==> src/rtl/vga_cell_scanner_pkg.sv <==
// rtl/vga_cell_scanner_pkg.sv - shared timing defaults, grid geometry and types
package vga_cell_scanner_pkg;

    localparam int DEF_CLK_DIV  = 2;
    localparam int DEF_H_ACTIVE = 640;
    localparam int DEF_H_FP     = 16;
    localparam int DEF_H_SYNC   = 96;
    localparam int DEF_H_BP     = 48;
    localparam int DEF_V_ACTIVE = 480;
    localparam int DEF_V_FP     = 10;
    localparam int DEF_V_SYNC   = 2;
    localparam int DEF_V_BP     = 33;
    localparam int DEF_CELL_W   = 10;
    localparam int DEF_CELL_H   = 15;

    localparam int GRID_COLS = 64;
    localparam int GRID_ROWS = 32;
    localparam int COL_W     = $clog2(GRID_COLS);
    localparam int ROW_W     = $clog2(GRID_ROWS);
    localparam int ADDR_W    = ROW_W + COL_W;
    localparam int RGB_W     = 3;
    localparam int CNT_W     = 10;

    typedef logic [COL_W-1:0]  col_t;
    typedef logic [ROW_W-1:0]  row_t;
    typedef logic [ADDR_W-1:0] addr_t;
    typedef logic [RGB_W-1:0]  rgb_t;
    typedef logic [CNT_W-1:0]  cnt_t;

endpackage

==> src/rtl/vga_cell_scanner_if.sv <==
// rtl/vga_cell_scanner_if.sv - video RAM read port and VGA output bundle
interface vga_cell_scanner_if;
    import vga_cell_scanner_pkg::*;

    addr_t addr_read;
    rgb_t  din;
    rgb_t  rgb;
    logic  hsync;
    logic  vsync;
    logic  active;
    logic  frame_start;

    modport master (
        output addr_read, rgb, hsync, vsync, active, frame_start,
        input  din
    );

    modport slave (
        input  addr_read, rgb, hsync, vsync, active, frame_start,
        output din
    );
endinterface

==> src/rtl/vga_cell_scanner_timing.sv <==
// rtl/vga_cell_scanner_timing.sv - pixel divider, h/v counters and raw sync decode
module vga_cell_scanner_timing
    import vga_cell_scanner_pkg::*;
#(
    parameter int CLK_DIV  = DEF_CLK_DIV,
    parameter int H_ACTIVE = DEF_H_ACTIVE,
    parameter int H_FP     = DEF_H_FP,
    parameter int H_SYNC   = DEF_H_SYNC,
    parameter int H_BP     = DEF_H_BP,
    parameter int V_ACTIVE = DEF_V_ACTIVE,
    parameter int V_FP     = DEF_V_FP,
    parameter int V_SYNC   = DEF_V_SYNC,
    parameter int V_BP     = DEF_V_BP
) (
    input  logic clk,
    input  logic rst,
    output logic pix_ce,
    output cnt_t h,
    output cnt_t v,
    output logic h_last,
    output logic v_last,
    output logic hsync_raw,
    output logic vsync_raw
);
    localparam int H_TOTAL  = H_ACTIVE + H_FP + H_SYNC + H_BP;
    localparam int V_TOTAL  = V_ACTIVE + V_FP + V_SYNC + V_BP;
    localparam int HS_START = H_ACTIVE + H_FP;
    localparam int VS_START = V_ACTIVE + V_FP;
    localparam int DIV_W    = $clog2(CLK_DIV);

    logic [DIV_W-1:0] div;

    assign pix_ce = (div == DIV_W'(CLK_DIV - 1));
    assign h_last = (h == cnt_t'(H_TOTAL - 1));
    assign v_last = (v == cnt_t'(V_TOTAL - 1));

    // Sync decode of the current counters; the top registers it one pixel later.
    assign hsync_raw = !((h >= cnt_t'(HS_START)) && (h <= cnt_t'(HS_START + H_SYNC - 1)));
    assign vsync_raw = !((v >= cnt_t'(VS_START)) && (v <= cnt_t'(VS_START + V_SYNC - 1)));

    always_ff @(posedge clk) begin
        if (rst) begin
            div <= '0;
            h   <= '0;
            v   <= '0;
        end else if (pix_ce) begin
            div <= '0;
            h   <= h_last ? '0 : h + 1'b1;
            if (h_last) begin
                v <= v_last ? '0 : v + 1'b1;
            end
        end else begin
            div <= div + 1'b1;
        end
    end
endmodule

==> src/rtl/vga_cell_scanner.sv <==
// rtl/vga_cell_scanner.sv - scans the cell grid, fetches RAM cells and drives aligned VGA outputs
module vga_cell_scanner
    import vga_cell_scanner_pkg::*;
#(
    parameter int CLK_DIV  = DEF_CLK_DIV,
    parameter int H_ACTIVE = DEF_H_ACTIVE,
    parameter int H_FP     = DEF_H_FP,
    parameter int H_SYNC   = DEF_H_SYNC,
    parameter int H_BP     = DEF_H_BP,
    parameter int V_ACTIVE = DEF_V_ACTIVE,
    parameter int V_FP     = DEF_V_FP,
    parameter int V_SYNC   = DEF_V_SYNC,
    parameter int V_BP     = DEF_V_BP,
    parameter int CELL_W   = DEF_CELL_W,
    parameter int CELL_H   = DEF_CELL_H
) (
    input logic                 clk,
    input logic                 rst,
    vga_cell_scanner_if.master  bus
);
    localparam int SUBX_W = $clog2(CELL_W);
    localparam int SUBY_W = $clog2(CELL_H);

    logic              pix_ce;
    logic              h_last;
    logic              v_last;
    logic              hsync_raw;
    logic              vsync_raw;
    logic              h_vis;
    logic              v_vis;
    cnt_t              h;
    cnt_t              v;
    logic [SUBX_W-1:0] sub_x;
    logic [SUBY_W-1:0] sub_y;
    col_t              col;
    row_t              row;

    vga_cell_scanner_timing #(
        .CLK_DIV  (CLK_DIV),
        .H_ACTIVE (H_ACTIVE),
        .H_FP     (H_FP),
        .H_SYNC   (H_SYNC),
        .H_BP     (H_BP),
        .V_ACTIVE (V_ACTIVE),
        .V_FP     (V_FP),
        .V_SYNC   (V_SYNC),
        .V_BP     (V_BP)
    ) u_timing (
        .clk       (clk),
        .rst       (rst),
        .pix_ce    (pix_ce),
        .h         (h),
        .v         (v),
        .h_last    (h_last),
        .v_last    (v_last),
        .hsync_raw (hsync_raw),
        .vsync_raw (vsync_raw)
    );

    assign h_vis = (h < cnt_t'(H_ACTIVE));
    assign v_vis = (v < cnt_t'(V_ACTIVE));

    // row/col are flops updated with h/v, so the read address is stable all pixel long.
    assign bus.addr_read = {row, col};

    always_ff @(posedge clk) begin
        if (rst) begin
            sub_x <= '0;
            sub_y <= '0;
            col   <= '0;
            row   <= '0;
        end else if (pix_ce) begin
            if (h_last) begin
                sub_x <= '0;
                col   <= '0;
                if (v_last) begin
                    sub_y <= '0;
                    row   <= '0;
                end else if (v_vis) begin
                    if (sub_y == SUBY_W'(CELL_H - 1)) begin
                        sub_y <= '0;
                        row   <= row + 1'b1;
                    end else begin
                        sub_y <= sub_y + 1'b1;
                    end
                end
            end else if (h_vis) begin
                if (sub_x == SUBX_W'(CELL_W - 1)) begin
                    sub_x <= '0;
                    col   <= col + 1'b1;
                end else begin
                    sub_x <= sub_x + 1'b1;
                end
            end
        end
    end

    // Output stage: h/v still hold the pixel whose cell data is now on din.
    always_ff @(posedge clk) begin
        if (rst) begin
            bus.rgb         <= '0;
            bus.hsync       <= 1'b1;
            bus.vsync       <= 1'b1;
            bus.active      <= 1'b0;
            bus.frame_start <= 1'b0;
        end else begin
            bus.frame_start <= 1'b0;
            if (pix_ce) begin
                bus.rgb         <= (h_vis && v_vis) ? bus.din : '0;
                bus.active      <= h_vis && v_vis;
                bus.hsync       <= hsync_raw;
                bus.vsync       <= vsync_raw;
                bus.frame_start <= (h == '0) && (v == '0);
            end
        end
    end
endmodule

==> src/flat_wrapper.sv <==
// flat-port wrapper written by rule: the top's interface ports become plain ports
module vga_cell_scanner_flat import vga_cell_scanner_pkg::*;
#(
    parameter int CLK_DIV  = DEF_CLK_DIV,
    parameter int H_ACTIVE = DEF_H_ACTIVE,
    parameter int H_FP     = DEF_H_FP,
    parameter int H_SYNC   = DEF_H_SYNC,
    parameter int H_BP     = DEF_H_BP,
    parameter int V_ACTIVE = DEF_V_ACTIVE,
    parameter int V_FP     = DEF_V_FP,
    parameter int V_SYNC   = DEF_V_SYNC,
    parameter int V_BP     = DEF_V_BP,
    parameter int CELL_W   = DEF_CELL_W,
    parameter int CELL_H   = DEF_CELL_H
)
  (clk, rst, bus_addr_read, bus_rgb, bus_hsync, bus_vsync, bus_active, bus_frame_start, bus_din);
  vga_cell_scanner_if bus_i ();
  input logic clk;
  input logic rst;
  output wire logic [$bits(bus_i.addr_read)-1:0] bus_addr_read;
  output wire logic [$bits(bus_i.rgb)-1:0] bus_rgb;
  output wire logic [$bits(bus_i.hsync)-1:0] bus_hsync;
  output wire logic [$bits(bus_i.vsync)-1:0] bus_vsync;
  output wire logic [$bits(bus_i.active)-1:0] bus_active;
  output wire logic [$bits(bus_i.frame_start)-1:0] bus_frame_start;
  input wire logic [$bits(bus_i.din)-1:0] bus_din;
  assign bus_addr_read = bus_i.addr_read;
  assign bus_rgb = bus_i.rgb;
  assign bus_hsync = bus_i.hsync;
  assign bus_vsync = bus_i.vsync;
  assign bus_active = bus_i.active;
  assign bus_frame_start = bus_i.frame_start;
  assign bus_i.din = bus_din;
  vga_cell_scanner #(.CLK_DIV(CLK_DIV), .H_ACTIVE(H_ACTIVE), .H_FP(H_FP), .H_SYNC(H_SYNC), .H_BP(H_BP), .V_ACTIVE(V_ACTIVE), .V_FP(V_FP), .V_SYNC(V_SYNC), .V_BP(V_BP), .CELL_W(CELL_W), .CELL_H(CELL_H)) u_core (.clk(clk), .rst(rst), .bus(bus_i));
endmodule
==> config.mk <==
export PLATFORM = ihp-sg13g2
export DESIGN_NAME = vga_cell_scanner_flat
export DESIGN_NICKNAME = d
export VERILOG_FILES = /design/src/rtl/vga_cell_scanner_pkg.sv /design/src/rtl/vga_cell_scanner_if.sv /design/src/rtl/vga_cell_scanner_timing.sv /design/src/rtl/vga_cell_scanner.sv /design/src/flat_wrapper.sv
export SDC_FILE = /design/constraint.sdc
export NUM_CORES = 1
export LEC_CHECK = 0
export BUFFER_PORTS_ARGS = -buffer_cell sg13g2_buf_2
export CORE_MARGIN = 20
export CORE_UTILIZATION = 29
export DETAILED_ROUTE_END_ITERATION = 8
export SLEW_MARGIN = 15
export SYNTH_ARGS = -nofsm -noshare
export SYNTH_HDL_FRONTEND = slang
export SYNTH_SLANG_ARGS = --single-unit
export TNS_END_PERCENT = 5
==> constraint.sdc <==
create_clock -name clk -period 1.8 [get_ports clk]
set_input_delay 0.09 -clock clk [delete_from_list [all_inputs] [get_ports clk]]
set_output_delay 0.09 -clock clk [all_outputs]
set_load 0.005 [all_outputs]
## Word-level counts from Yosys, hierarchy flattened

Index checks and enable logic that the tools add are counted.

- Register bits after elaboration: 47
- Bits of input ports: 5

- Add/sub/neg operators: 7
- Order comparisons: 6
- Equality and inequality tests: 4
- Multiplexer cells: 15
- Bitwise operators: 1
- Reductions and logical operators: 19

Operators with widths:

| kind | count |
|---|---|
| $mux 4 | 6 |
| $add 10x1->10 const B | 2 |
| $eq 10x10->1 const B | 2 |
| $logic_not 10->1 | 2 |
| $mux 10 | 2 |
| $mux 6 | 3 |
| $mux 5 | 3 |
| $ge 10x10->1 const B | 1 |
| $ge 10x9->1 const B | 1 |
| $le 10x10->1 const B | 1 |
| $le 10x9->1 const B | 1 |
| $lt 10x10->1 const B | 1 |
| $lt 10x9->1 const B | 1 |
| $add 4x1->4 const B | 2 |
| $eq 4x4->1 const B | 2 |
| $reduce_bool 2->1 | 4 |
| $add 6x1->6 const B | 1 |
| $reduce_and 3->1 | 2 |
| $add 5x1->5 const B | 1 |
| $logic_and 1x1->1 | 4 |
| $reduce_and 2->1 | 2 |
| $reduce_and 4->1 | 1 |
| $reduce_or 2->1 | 2 |
| $mux 3 | 1 |
| other kinds (3) | 4 |

## Logic depth before layout (Yosys ltp)

Gate-level depths: netlist of run 1.

- Depth after elaboration: 4
- Mapped depth: 8
- Gate-level depth less buffers: 5

## By module

Synthesis of run 1 repeated with hierarchy kept, for this count alone.

- Cells, all modules: 266
- Area, all modules: 4486.8 um^2

By module, submodules not included:

| module | times used | cells each | area an instance (um^2) | sequential area each (um^2) |
|---|---|---|---|---|
| vga_cell_scanner | 1 | 151 | 2485.5 | 1273.7 |
| vga_cell_scanner_timing | 1 | 115 | 2001.3 | 1028.8 |

## Least setup slack after synthesis of run 1

No wires, ideal clock.

- Kind: register to register
- From: reg u_core.u_timing.h[6]
- To: reg u_core.u_timing.v[7]
- Data arrival time: 1.047 ns
- Setup slack: 0.630 ns
- Stages on the path, launching flop included: 7
- Path through: dfrbpq_1 -> nand3b_1 -> or4_1 -> buf_4 -> nor4_1 -> xnor2_1 -> nor2_1

- Word-level cells in the longest chain between the ends: 2

Ends and longest elaborated chain:

| element | line | text |
|---|---|---|
| start: declaration | vga_cell_scanner_timing.sv:18 | `output cnt_t h,` |
| start signal: assignment | vga_cell_scanner_timing.sv:48 | `h <= h_last ? '0 : h + 1'b1;` |
| $eq 10x10->1 | vga_cell_scanner_timing.sv:34 | `assign h_last = (h == cnt_t'(H_TOTAL - 1));` |
| $reduce_and 2->1 (no line) | - |  |
| end signal: assignment | vga_cell_scanner_timing.sv:50 | `v <= v_last ? '0 : v + 1'b1;` |
| end: declaration | vga_cell_scanner_timing.sv:19 | `output cnt_t v,` |

No other way between the ends.
A chain may end at the register's enable or synchronous reset.

## Final worst setup path of run 1

- From: reg u_core.u_timing.v[6]
- To: reg u_core.sub_y[3]

- Word-level cells in the longest chain between the ends: 3
- Elaborated cells on any way between the ends: 5
- Classes of those cells: 1 x order compare; 1 x eq/ne; 1 x mux; 2 x reduce/logical

Ends and longest elaborated chain:

| element | line | text |
|---|---|---|
| $lt 10x9->1 or $eq 10x10->1 (tied branches) | vga_cell_scanner.sv:61, vga_cell_scanner_timing.sv:35 |  |
| $reduce_bool 2->1 (no line) | - |  |
| $reduce_and 3->1 (no line) | - |  |
| end signal: assignment | vga_cell_scanner.sv:84 | `sub_y <= sub_y + 1'b1;` |
| end: declaration | vga_cell_scanner.sv:34 | `logic [SUBY_W-1:0] sub_y;` |

Parallel ways exist; a longest one is shown, timed or not.

==> results of run 1 <==
-- worst max-delay path, delay by kind of cell (launching register included) --
family / cells / cell delay [ns]
and+or+nand+nor: 3 / 0.84
DFF: 1 / 0.22
AOI/OAI and AO/OA: 2 / 0.30
-- worst paths after layout --
kind / start / to / depth (start not counted)
max reg2reg: u_core.u_timing.v[6] / u_core.sub_y[3] / 5
min: rst / u_core.u_timing.h[2] / 2
min reg2reg: u_core.bus.rgb[1] / u_core.bus.rgb[1] / 2
max: u_core.u_timing.v[6] / u_core.sub_y[3] / 5
-- through the flow --
| stage | hold slack [ns] | area (um2) | cells |
|---|---|---|---|
| 2_1_floorplan | 0.2148 | 4883 | 322 |
| 3_3_place_gp | 0.2663 | 5022 | 342 |
| 3_5_place_dp | 0.2712 | 5022 | 342 |
| 4_1_cts | 0.01157 | 5158 | 352 |
| 5_1_grt | 0.002654 | 5158 | 352 |
| 6_report | 0.02296 | 5158 | 352 |
-- cells in the final DEF, fill, tap and decap left out, types with 4 or more instances in the layout --
cell,n
nand2_1,16
nor4_1,8
nand3b_1,5
a21oi_1,18
inv_1,15
nor3_1,11
tiehi,47
nor2_1,33
o21ai_1,18
nand3_1,13
buf_2,22
xnor2_1,8
buf_4,9
dfrbpq_1,47
nand4_1,15
and2_1,8
a22oi_1,5
nor2b_1,4
or2_1,4
and4_1,4
xor2_1,10
nand2b_1,6
buf_1,10
-- layout make-up --
type	instances	area share
clock buffers	9	0.02533
clock inverters	1	0.001055
inverters	14	0.01477
multi-input cells	202	0.3936
flip-flops and latches	47	0.4464
tie cells	47	0.06613
repair buffers	32	0.05276
-- per-layer routing --
metal   share of wire  routed length, um
Metal5              0                  0
Metal4          0.020                154
Metal3           0.47               3572
Metal2           0.51               3831
-- sequential cells by signal, summed over array words and instances (netlist names), 3 cells and up --
name               count
u_core.u_timing.h     10
u_core.u_timing.v     10
u_core.col             6
u_core.row             5
u_core.sub_x           4
u_core.sub_y           4
u_core.bus.rgb         3
-- power by group through the flow --
stage	Sequential (uW)	Combinational [uW]	Clock, uW
final	1430	53.1	404
after global routing	1430	61.7	467
after CTS	1430	53.2	431
after detailed placement	1450	53.0	0
after global placement	1450	52.3	0
after floorplan	1450	37.8	0
-- logic make-up (layout without fill, tap and decap cells) --
family / after synthesis / in the layout
flip-flops: 47 / 47
XOR/XNOR: 18 / 18
other: 1 / 47
AND/OR/NAND/NOR: 136 / 136
buffers and inverters: 26 / 56
multiplexers: 2 / 2
AO/OA/AOI/OAI: 46 / 46
==> results.md, run 1 <==
* Port bufs at 22
* GRT busiest layer: Metal2
* Compound-gate portion of the synthesized area at 0.09889
* Setup ws final at 0.3020 ns
* Initial antenna violation count at 0
* I/O pin count at 23
* Final Cycle Share at 0.8322
* Final antenna-violating net count at 0
* Placeable Area at 15100 um2
* Number of DRC markers in iteration 0 at 103
* XOR/XNOR share of the synthesized area at 0.05744
* Hold buffer count at CTS at 0
* Remaining DRCs at 0
* Worst slew pin tran at 0.4138 ns
* Global Route Usage Sum at 0.03982
* Die width at 165.2 um
* Well Taps at 0
* TritonCTS buffer count at 9
* Pwr Total at 1886 uW
* Flop pwr share at 0.757
* Crit-path max FO at 7
* Status: completed
* Yosys reg bits at 47
* WL/cell at 21.47 um
* Vias in the first global route at 2115
* FF-to-FF setup slack at 0.30 ns
* Grt Metal4 use at 0
* Sequential Area at 2302 um2
* Setup TNS at 0 ns
* Largest family of logic cells by synthesized area: simple AND/OR/NAND/NOR gates
* Required time worst endpoint at 1.90 ns
* Simple-gate share of the synthesized area at 0.2820
* Yosys warns at 1
* Fillers at 1009
* CTS max path bufs at 2
* Floorplan row count at 32
* Worst min path class: input port to flip-flop
* Multi-input gate area at 2030 um2
* Fin crit period at 1.498 ns
* Clock power frac at 0.214
* Initial core utilization at 0.3013
* CTS tree: built
* Area contributors post-synth: dfrbpq_1 51%, nor2_1 5.3%, a21oi_1 3.6%
* Sw Ratio at 0.1385
* Clock Skew at 0.004066 ns
* RSZ-0062 raised after global routing: false
* Gates resized, CTS repair at 0
* Via density at 5.852
* Seq/Total Area, Yosys at 0.5062
* DRT Pass-1 Iters at 4
* Clk Tree Root Cell: buf_4
* Die height at 165.2 um
* Count leader, synth: dfrbpq_1
* Synthesized area per cell at 16.48 um2
* Metal3 usage at 0.06975
* Endpoints failing setup at 0
* Synth cell types at 32
* Comb power frac at 0.028
* Max Slew Vio Count at 0
* Maximum number of pins on one net before global-route repair at 9
* Post-synthesis cell count at 276
* Total Wirelength at 7.559 mm
* Slew headroom at 0.8350
* Synth top cells by count: 47 x dfrbpq_1, 33 x nor2_1, 18 x a21oi_1, 18 x o21ai_1, 16 x nand2_1
* Clock-pin slew on the worst setup and hold paths at 0.05 ns
* GRT Residual Overflow at 0
* Later-pin clock latency in the skew report at 0.23 ns
* Full die area at 27300 um2
* Sw Pwr at 261.2 uW
* Most common cell on crit path: nand4_1
* Syn Std Cell Area at 4549 um2
* Top cell type's share of synthesized area at 0.5062
* Metal2 Track Usage GR at 0.09170
* Worst slack, placed at 0.3401 ns
* Share of cells above drive strength 1 at 0.09659
* VDD IR max at 3.949 mV
* Power per Cell Area at 365.5 nW/um2
* Layout Nets at 358
* Setup crit start kind: flip-flop
* Int Pwr at 1624 uW
* Hold Fails Final Rpt at 0
* Placer Congestion at 0.4904
* First-pass GRT wire length at 12.15 mm
* Fmax at 667.6 MHz
* Max-fanout violation count at 0
* Dominant cell type by area after synthesis: dfrbpq_1
* Critical path arrival at 1.59 ns
* Post-synthesis mux area share at 0.007978
* Max Cap Viol at 0
* CTS H-tree lvls at 3
* Ant diodes at 0
* Final Util at 0.3417
* Post-synth top flop: dfrbpq_1
* Setup CP Type: flip-flop to flip-flop
* Setup Fix Bufs, Post-CTS at 0
* Max incr delay on CP at 0.43 ns
* Via Count at 2060
* Critical-path top delay cell: nand4_1
* Crit-path cells: nor4_1, nand4_1, a21oi_2, nand4_1, a221oi_1
* Clk sinks at 47
* Pleak at 0.6315 uW
* Worst Setup End Kind: flip-flop
* Hpwl dp at 5.809 mm
* Area delta synth->final at 13.40%
Power figures use the tool's default switching activity.
==> run 2, diff against run 1 <==
- clock period: 1.8 -> 1.5 ns (I/O delays scaled with it)
==> run 2 against run 1 <==
Against the previous run:
- count of clock-buffer cells in the layout is the same
- combinational power is 24% higher
- global-route usage is 0.074 points higher
- setup slack worse by 0.18 ns
- utilization grew 0.46 points
- non-clock buffer count grew 8
- total power up 20%
- first-iteration DRC count down 35%
- clock skew is essentially flat
==> results.md, run 2 (same netlist as run 1, synthesis figures left out) <==
* Status: completed
* CTS H-tree lvls at 3 (unchanged)
* Setup crit start kind: flip-flop
* Endpoints failing setup at 0 (unchanged)
* Sw Pwr at 316.7 uW (+21%)
* Power per Cell Area at 433.7 nW/um2 (+19%)
* Global Route Usage Sum at 0.04055 (+0.0007374)
* Setup CP Type: flip-flop to flip-flop
* WL/cell at 21.21 um (-1.2%)
* Fin crit period at 1.383 ns (-0.1150 ns)
* Clock-pin slew on the worst setup and hold paths at 0.05 ns (about the same)
* CTS max path bufs at 2 (unchanged)
* Hold Fails Final Rpt at 0 (unchanged)
* Max Cap Viol at 0 (unchanged)
* Largest registers: u_core.u_timing.h x10, u_core.u_timing.v x10, u_core.col x6
* Fmax at 723.1 MHz (+8.3%)
* Clk sinks at 47 (unchanged)
* Via Count at 2093 (+1.6%)
* Clk Tree Root Cell: buf_4
* I/O pin count at 23 (unchanged)
* Clock power frac at 0.215 (about the same)
* Port bufs at 22 (unchanged)
* Share of cells above drive strength 1 at 0.09722 (+0.0006313)
* Well Taps at 0 (unchanged)
* Initial antenna violation count at 0 (unchanged)
* Die height at 165.2 um (unchanged)
* Clock Skew at 0.004159 ns (+0.00009369 ns)
* Placeable Area at 15100 um2 (unchanged)
* CTS tree: built
* Critical path arrival at 1.47 ns (-0.12 ns)
* RSZ-0062 raised after global routing: false
* Worst Setup End Kind: flip-flop
* Critical-path top delay cell: or4_1
* Final Cycle Share at 0.9220 (+0.08976)
* First-pass GRT wire length at 12.49 mm (+2.8%)
* DRT Pass-1 Iters at 4 (unchanged)
* Placer Congestion at 0.4915 (+0.22%)
* FF-to-FF setup slack at 0.12 ns (-0.18 ns)
* Required time worst endpoint at 1.59 ns (-0.31 ns)
* Total Wirelength at 7.635 mm (+1.0%)
* Most common cell on crit path: nand4_1
* Max Slew Vio Count at 0 (unchanged)
* Pleak at 0.6288 uW (-0.43%)
* Maximum number of pins on one net before global-route repair at 9 (unchanged)
* GRT Residual Overflow at 0 (unchanged)
* Area delta synth->final at 14.92%
* Vias in the first global route at 2129 (+0.66%)
* Cell family with most CP delay: simple AND/OR/NAND/NOR gates
* Slew headroom at 0.8757 (+0.04075)
* Flop pwr share at 0.756 (about the same)
* Max-fanout violation count at 0 (unchanged)
* Crit-path cells: nand4_1, or4_1, buf_2, a21oi_2, nand4_1, a221oi_1
* Worst slew pin tran at 0.3116 ns (-0.1022 ns)
* Remaining DRCs at 0 (unchanged)
* Final antenna-violating net count at 0 (unchanged)
* Die width at 165.2 um (unchanged)
* Initial core utilization at 0.3013 (unchanged)
* Comb power frac at 0.029 (about the same)
* Ant diodes at 0 (unchanged)
* Int Pwr at 1950 uW (+20%)
* Layout Nets at 366 (+2.2%)
* Later-pin clock latency in the skew report at 0.23 ns (about the same)
* Setup TNS at 0 ns (unchanged)
* Pwr Total at 2267 uW (+20%)
* VDD IR max at 4.716 mV (+19%)
* Full die area at 27300 um2 (unchanged)
* Hpwl dp at 5.859 mm (+0.87%)
* Floorplan row count at 32 (unchanged)
* Number of DRC markers in iteration 0 at 67 (-35%)
* Setup Fix Bufs, Post-CTS at 0 (unchanged)
* TritonCTS buffer count at 9 (unchanged)
* Via density at 5.814 (-0.66%)
* Sw Ratio at 0.1397 (+0.001158)
* Fillers at 1002 (-0.69%)
* Max incr delay on CP at 0.26 ns (-0.17 ns)
* Buf/Inv on CP at 1 (+1)
* Worst min path class: input port to flip-flop
* Most frequent cells in the layout: 47 x dfrbpq_1, 47 x tiehi, 33 x nor2_1, 23 x buf_2
* Crit-path max FO at 8 (+1)
[run 2: layout make-up]
| class | count | area (um2) | share of cell area |
|---|---|---|---|
| Sequential cell | 47 | 2302 | 0.4405 |
| Multi-Input combinational cell | 202 | 2030 | 0.3884 |
| Tie cell | 47 | 341.1 | 0.06526 |
| Timing Repair Buffer | 40 | 341.1 | 0.06526 |
| Clock buffer | 9 | 130.6 | 0.02499 |
| Inverter | 14 | 76.20 | 0.01458 |
| Clock inverter | 1 | 5.443 | 0.001041 |
[run 2: worst paths after layout]
kind                         from           endpoint  depth (start not counted)
max reg2reg  u_core.u_timing.h[0]    u_core.sub_y[3]                          6
max          u_core.u_timing.h[0]    u_core.sub_y[3]                          6
min reg2reg     u_core.bus.rgb[1]  u_core.bus.rgb[1]                          2
min                    bus_din[1]  u_core.bus.rgb[1]                          3
[run 2: metal layers]
layer	global-route usage	vias to the layer above	routed length (um)
Metal5	0	-	0
Metal4	0	0	211
Metal3	0.06780	46	3609
Metal2	0.09759	918	3814
Metal1	-	1129	-
[run 2: repair_timing]
item,in CTS,in global routing
hold buffers,1,0
gates resized for setup,0,0
hold endpoints to repair,1,0
[run 2: through the flow]
| step | instance area [um2] | utilization | instances | hold WS [ns] | worst slack, ns |
|---|---|---|---|---|---|
| 2_1_floorplan | 4883 | - | 322 | 0.1998 | 0.3297 |
| 3_3_place_gp | 5075 | 0.3362 | 349 | 0.2530 | 0.1677 |
| 3_5_place_dp | 5075 | 0.3362 | 349 | 0.2550 | 0.1104 |
| 4_1_cts | 5227 | 0.3463 | 360 | 0.01413 | 0.09536 |
| 5_1_grt | 5227 | 0.3463 | 360 | 0.009829 | 0.0009902 |
| 6_report | 5227 | 0.3463 | 360 | 0.03134 | 0.1170 |
[run 2: power by group through the flow]
stage / clock network [uW] / registers [uW] / logic [uW]
floorplan: 0 / 1730 / 45.4
finish: 488 / 1710 / 65.7
global route: 554 / 1710 / 74.9
global placement: 0 / 1730 / 62.3
detailed placement: 0 / 1740 / 63.1
CTS: 514 / 1710 / 65.0
[run 2: tightest hold or removal path: stages]
cell and delay [ns]:
buf_2 0.06, a22oi_1 0.07, inv_1 0.03
==> run 3, diff against run 2 <==
- ABC_AREA: unset -> 1
- CORE_MARGIN: 20 -> 30
==> run 3 against run 2 <==
Against the previous run:
- combinational power is 15% higher
- register-to-register slack better by 0.095 ns
- utilization fell by 0.60 points
- sequential power about the same
- critical endpoint is now u_core.row[2]
==> results.md, run 3 <==
* Max incr delay on CP at 0.31 ns (+0.05 ns)
* Worst Setup End Kind: flip-flop
* Status: completed
* CTS tree: built
* First-pass GRT wire length at 13.31 mm (+6.6%)
* Critical path arrival at 1.40 ns (-0.07 ns)
* Pwr Total at 2280 uW (+0.56%)
* Slew headroom at 0.8650 (-0.01071)
* Worst min path class: input port to flip-flop
* Initial core utilization at 0.2947 (-0.006619)
* DRT Pass-1 Iters at 4 (unchanged)
* Floorplan row count at 33 (+3.1%)
* Most frequent cells in the layout: 60 x nand2_1, 58 x nor2_1, 47 x dfrbpq_1, 47 x tiehi, 46 x inv_1
* Worst slew pin tran at 0.3384 ns (+0.02686 ns)
* Port bufs at 22 (unchanged)
* Fin crit period at 1.288 ns (-0.09523 ns)
* Max-fanout violation count at 0 (unchanged)
* Die height at 186.3 um (+13%)
* Vias in the first global route at 2210 (+3.8%)
* Clk sinks at 47 (unchanged)
* VDD IR max at 3.416 mV (-28%)
* Clock-pin slew on the worst setup and hold paths at 0.05 ns (about the same)
* Clk Tree Root Cell: buf_4
* Seq/Total Area, Yosys at 0.4980 (-0.008158)
* Initial antenna violation count at 0 (unchanged)
* Hold Fails Final Rpt at 0 (unchanged)
* I/O pin count at 23 (unchanged)
* Required time worst endpoint at 1.61 ns (+0.02 ns)
* Full die area at 34690 um2 (+27%)
* TritonCTS buffer count at 9 (unchanged)
* Count leader, synth: nand2_1
* CTS H-tree lvls at 3 (unchanged)
* Setup TNS at 0 ns (unchanged)
* Syn Std Cell Area at 4623 um2 (+1.6%)
* Synth top cells by count: 60 x nand2_1, 58 x nor2_1, 47 x dfrbpq_1
* Share of cells above drive strength 1 at 0.1077 (+0.01043)
* Via density at 5.211 (-10%)
* Global Route Usage Sum at 0.03398 (-0.006576)
* Endpoints failing setup at 0 (unchanged)
* Commonest non-fill, non-tap cell in the layout: nand2_1
* Area contributors post-synth: dfrbpq_1 50%, nand2_1 9.4%, nor2_1 9.1%
* Setup crit start kind: flip-flop
* Yosys warns at 1 (unchanged)
* Synthesized area per cell at 13.80 um2 (-16%)
* CTS max path bufs at 2 (unchanged)
* Layout Nets at 424 (+16%)
* Fillers at 1078 (+7.6%)
* Setup Fix Bufs, Post-CTS at 0 (unchanged)
* GRT Residual Overflow at 0 (unchanged)
* Placed cell count at 407 (+17%)
* Fmax at 776.6 MHz (+7.4%)
* Well Taps at 0 (unchanged)
* Yosys reg bits at 47 (unchanged)
* Hpwl dp at 6.511 mm (+11%)
* Power per Cell Area at 427.1 nW/um2 (-1.5%)
* Area delta synth->final at 15.46%
* Largest registers: u_core.u_timing.h x10, u_core.u_timing.v x10, u_core.col x6
* Final Cycle Share at 0.8585 (-0.06349)
* Post-synthesis cell count at 335 (+21%)
* Synth cell types at 25 (-22%)
* WL/cell at 19.58 um (-7.7%)
* Ant diodes at 0 (unchanged)
* Max Slew Vio Count at 0 (unchanged)
* Final std cells w/o fill at 418 (+16%)
* Final antenna-violating net count at 0 (unchanged)
* Later-pin clock latency in the skew report at 0.23 ns (about the same)
* Total Wirelength at 8.186 mm (+7.2%)
* Maximum number of pins on one net before global-route repair at 9 (unchanged)
* Dominant cell type by area after synthesis: dfrbpq_1
* Die width at 186.3 um (+13%)
* Placeable Area at 15690 um2 (+3.9%)
* Pleak at 0.6529 uW (+3.8%)
* Number of DRC markers in iteration 0 at 56 (-16%)
* Crit-path cells: nand2_2, nor2_2, nand2_1, nor3_1, nand2_1, nor3_1, nor2_1, nor2_1
* Placer Congestion at 0.4945 (+0.61%)
* Remaining DRCs at 0 (unchanged)
* Top cell type's share of synthesized area at 0.4980 (-0.008158)
* RSZ-0062 raised after global routing: false
* Via Count at 2178 (+4.1%)
* Crit-path max FO at 4 (-4)
* Max Cap Viol at 0 (unchanged)
* Clock Skew at 0.004431 ns (+0.0002717 ns)
* Post-synth top flop: dfrbpq_1
* Critical-path top delay cell: nor3_1
* Setup CP Type: flip-flop to flip-flop
## run 3: cell types whose count changed in the layout (fill, tap and decap cells not counted), moves of 8 or more
| cell | previous run | this run |
|---|---|---|
| nor2_1 | 33 | 58 |
| nor3_1 | 11 | 23 |
| and2_1 | 8 | 0 |
| inv_1 | 15 | 46 |
| nand4_1 | 15 | 3 |
| buf_1 | 16 | 7 |
| nand2_1 | 16 | 60 |
| nand3_1 | 13 | 23 |
| xor2_1 | 10 | 2 |
## run 3: what timing repair did
action / 4_1_cts / 5_1_grt
gates resized for setup: 0 / 0
endpoints found under the hold margin: 0 / 1
hold buffers: 0 / 1
endpoints found under the setup margin: 0 / 0
## run 3: worst max-delay path, delay by kind of cell (launching register included)
kind	cells	cell delay [ns]
AND/OR/NAND/NOR	8	0.96
flip-flops	1	0.21
## run 3: worst paths after layout
kind | cells after the start | to | slack, ns | start
worst max-delay path | 8 | u_core.row[2] | 0.21 | u_core.u_timing.h[2]
worst min-delay path | 3 | u_core.bus.rgb[2] | 0.02 | bus_din[2]
worst max register to register | 8 | u_core.row[2] | 0.21 | u_core.u_timing.h[2]
worst min register to register | 2 | u_core.bus.rgb[2] | 0.30 | u_core.bus.rgb[2]
## run 3: metal layers
layer   wire, um  part of all wire  up-vias  global-route usage
Metal5         0                 0        -                   0
Metal4        98             0.012        0                   0
Metal3      3553              0.43       24             0.05412
Metal2      4534              0.55      925             0.08513
Metal1         -                 -     1229                   -
## run 3: cell type report
cell class / instances / area, um2 / share of cell area
clock buffer: 9 / 130.6 / 0.02447
clock inverter: 1 / 5.443 / 0.001020
inverter: 46 / 252.2 / 0.04725
multi-input combinational: 238 / 2039 / 0.3821
sequential: 47 / 2302 / 0.4313
tie: 47 / 341.1 / 0.06390
timing repair buffer: 30 / 266.7 / 0.04997
## run 3: cells by family after synthesis
| kind of cell | synth area share |
|---|---|
| AOI/OAI and AO/OA | 0.07730 |
| xor gates and xnor gates | 0.02512 |
| other | 0.001570 |
| and+or+nand+nor | 0.3387 |
| DFF | 0.4980 |
| buffers and inverters | 0.05926 |
## run 3: stage by stage
step	setup WS, ns	util	area (um2)	hold slack (ns)
after CTS	0.2150	0.3392	5322	0.004551
after global routing	0.09554	0.3403	5338	0.01090
after floorplan	0.4697	-	4957	0.1854
after global placement	0.2523	0.3306	5186	0.2490
final	0.2123	0.3403	5338	0.02177
after detailed placement	0.2352	0.3306	5186	0.2597
## run 3: power by group
| part | internal [uW] | switching [uW] |
|---|---|---|
| Sequential | 1700 | 8.25 |
| Combinational | 22.2 | 53.1 |
| Clock | 223 | 271 |
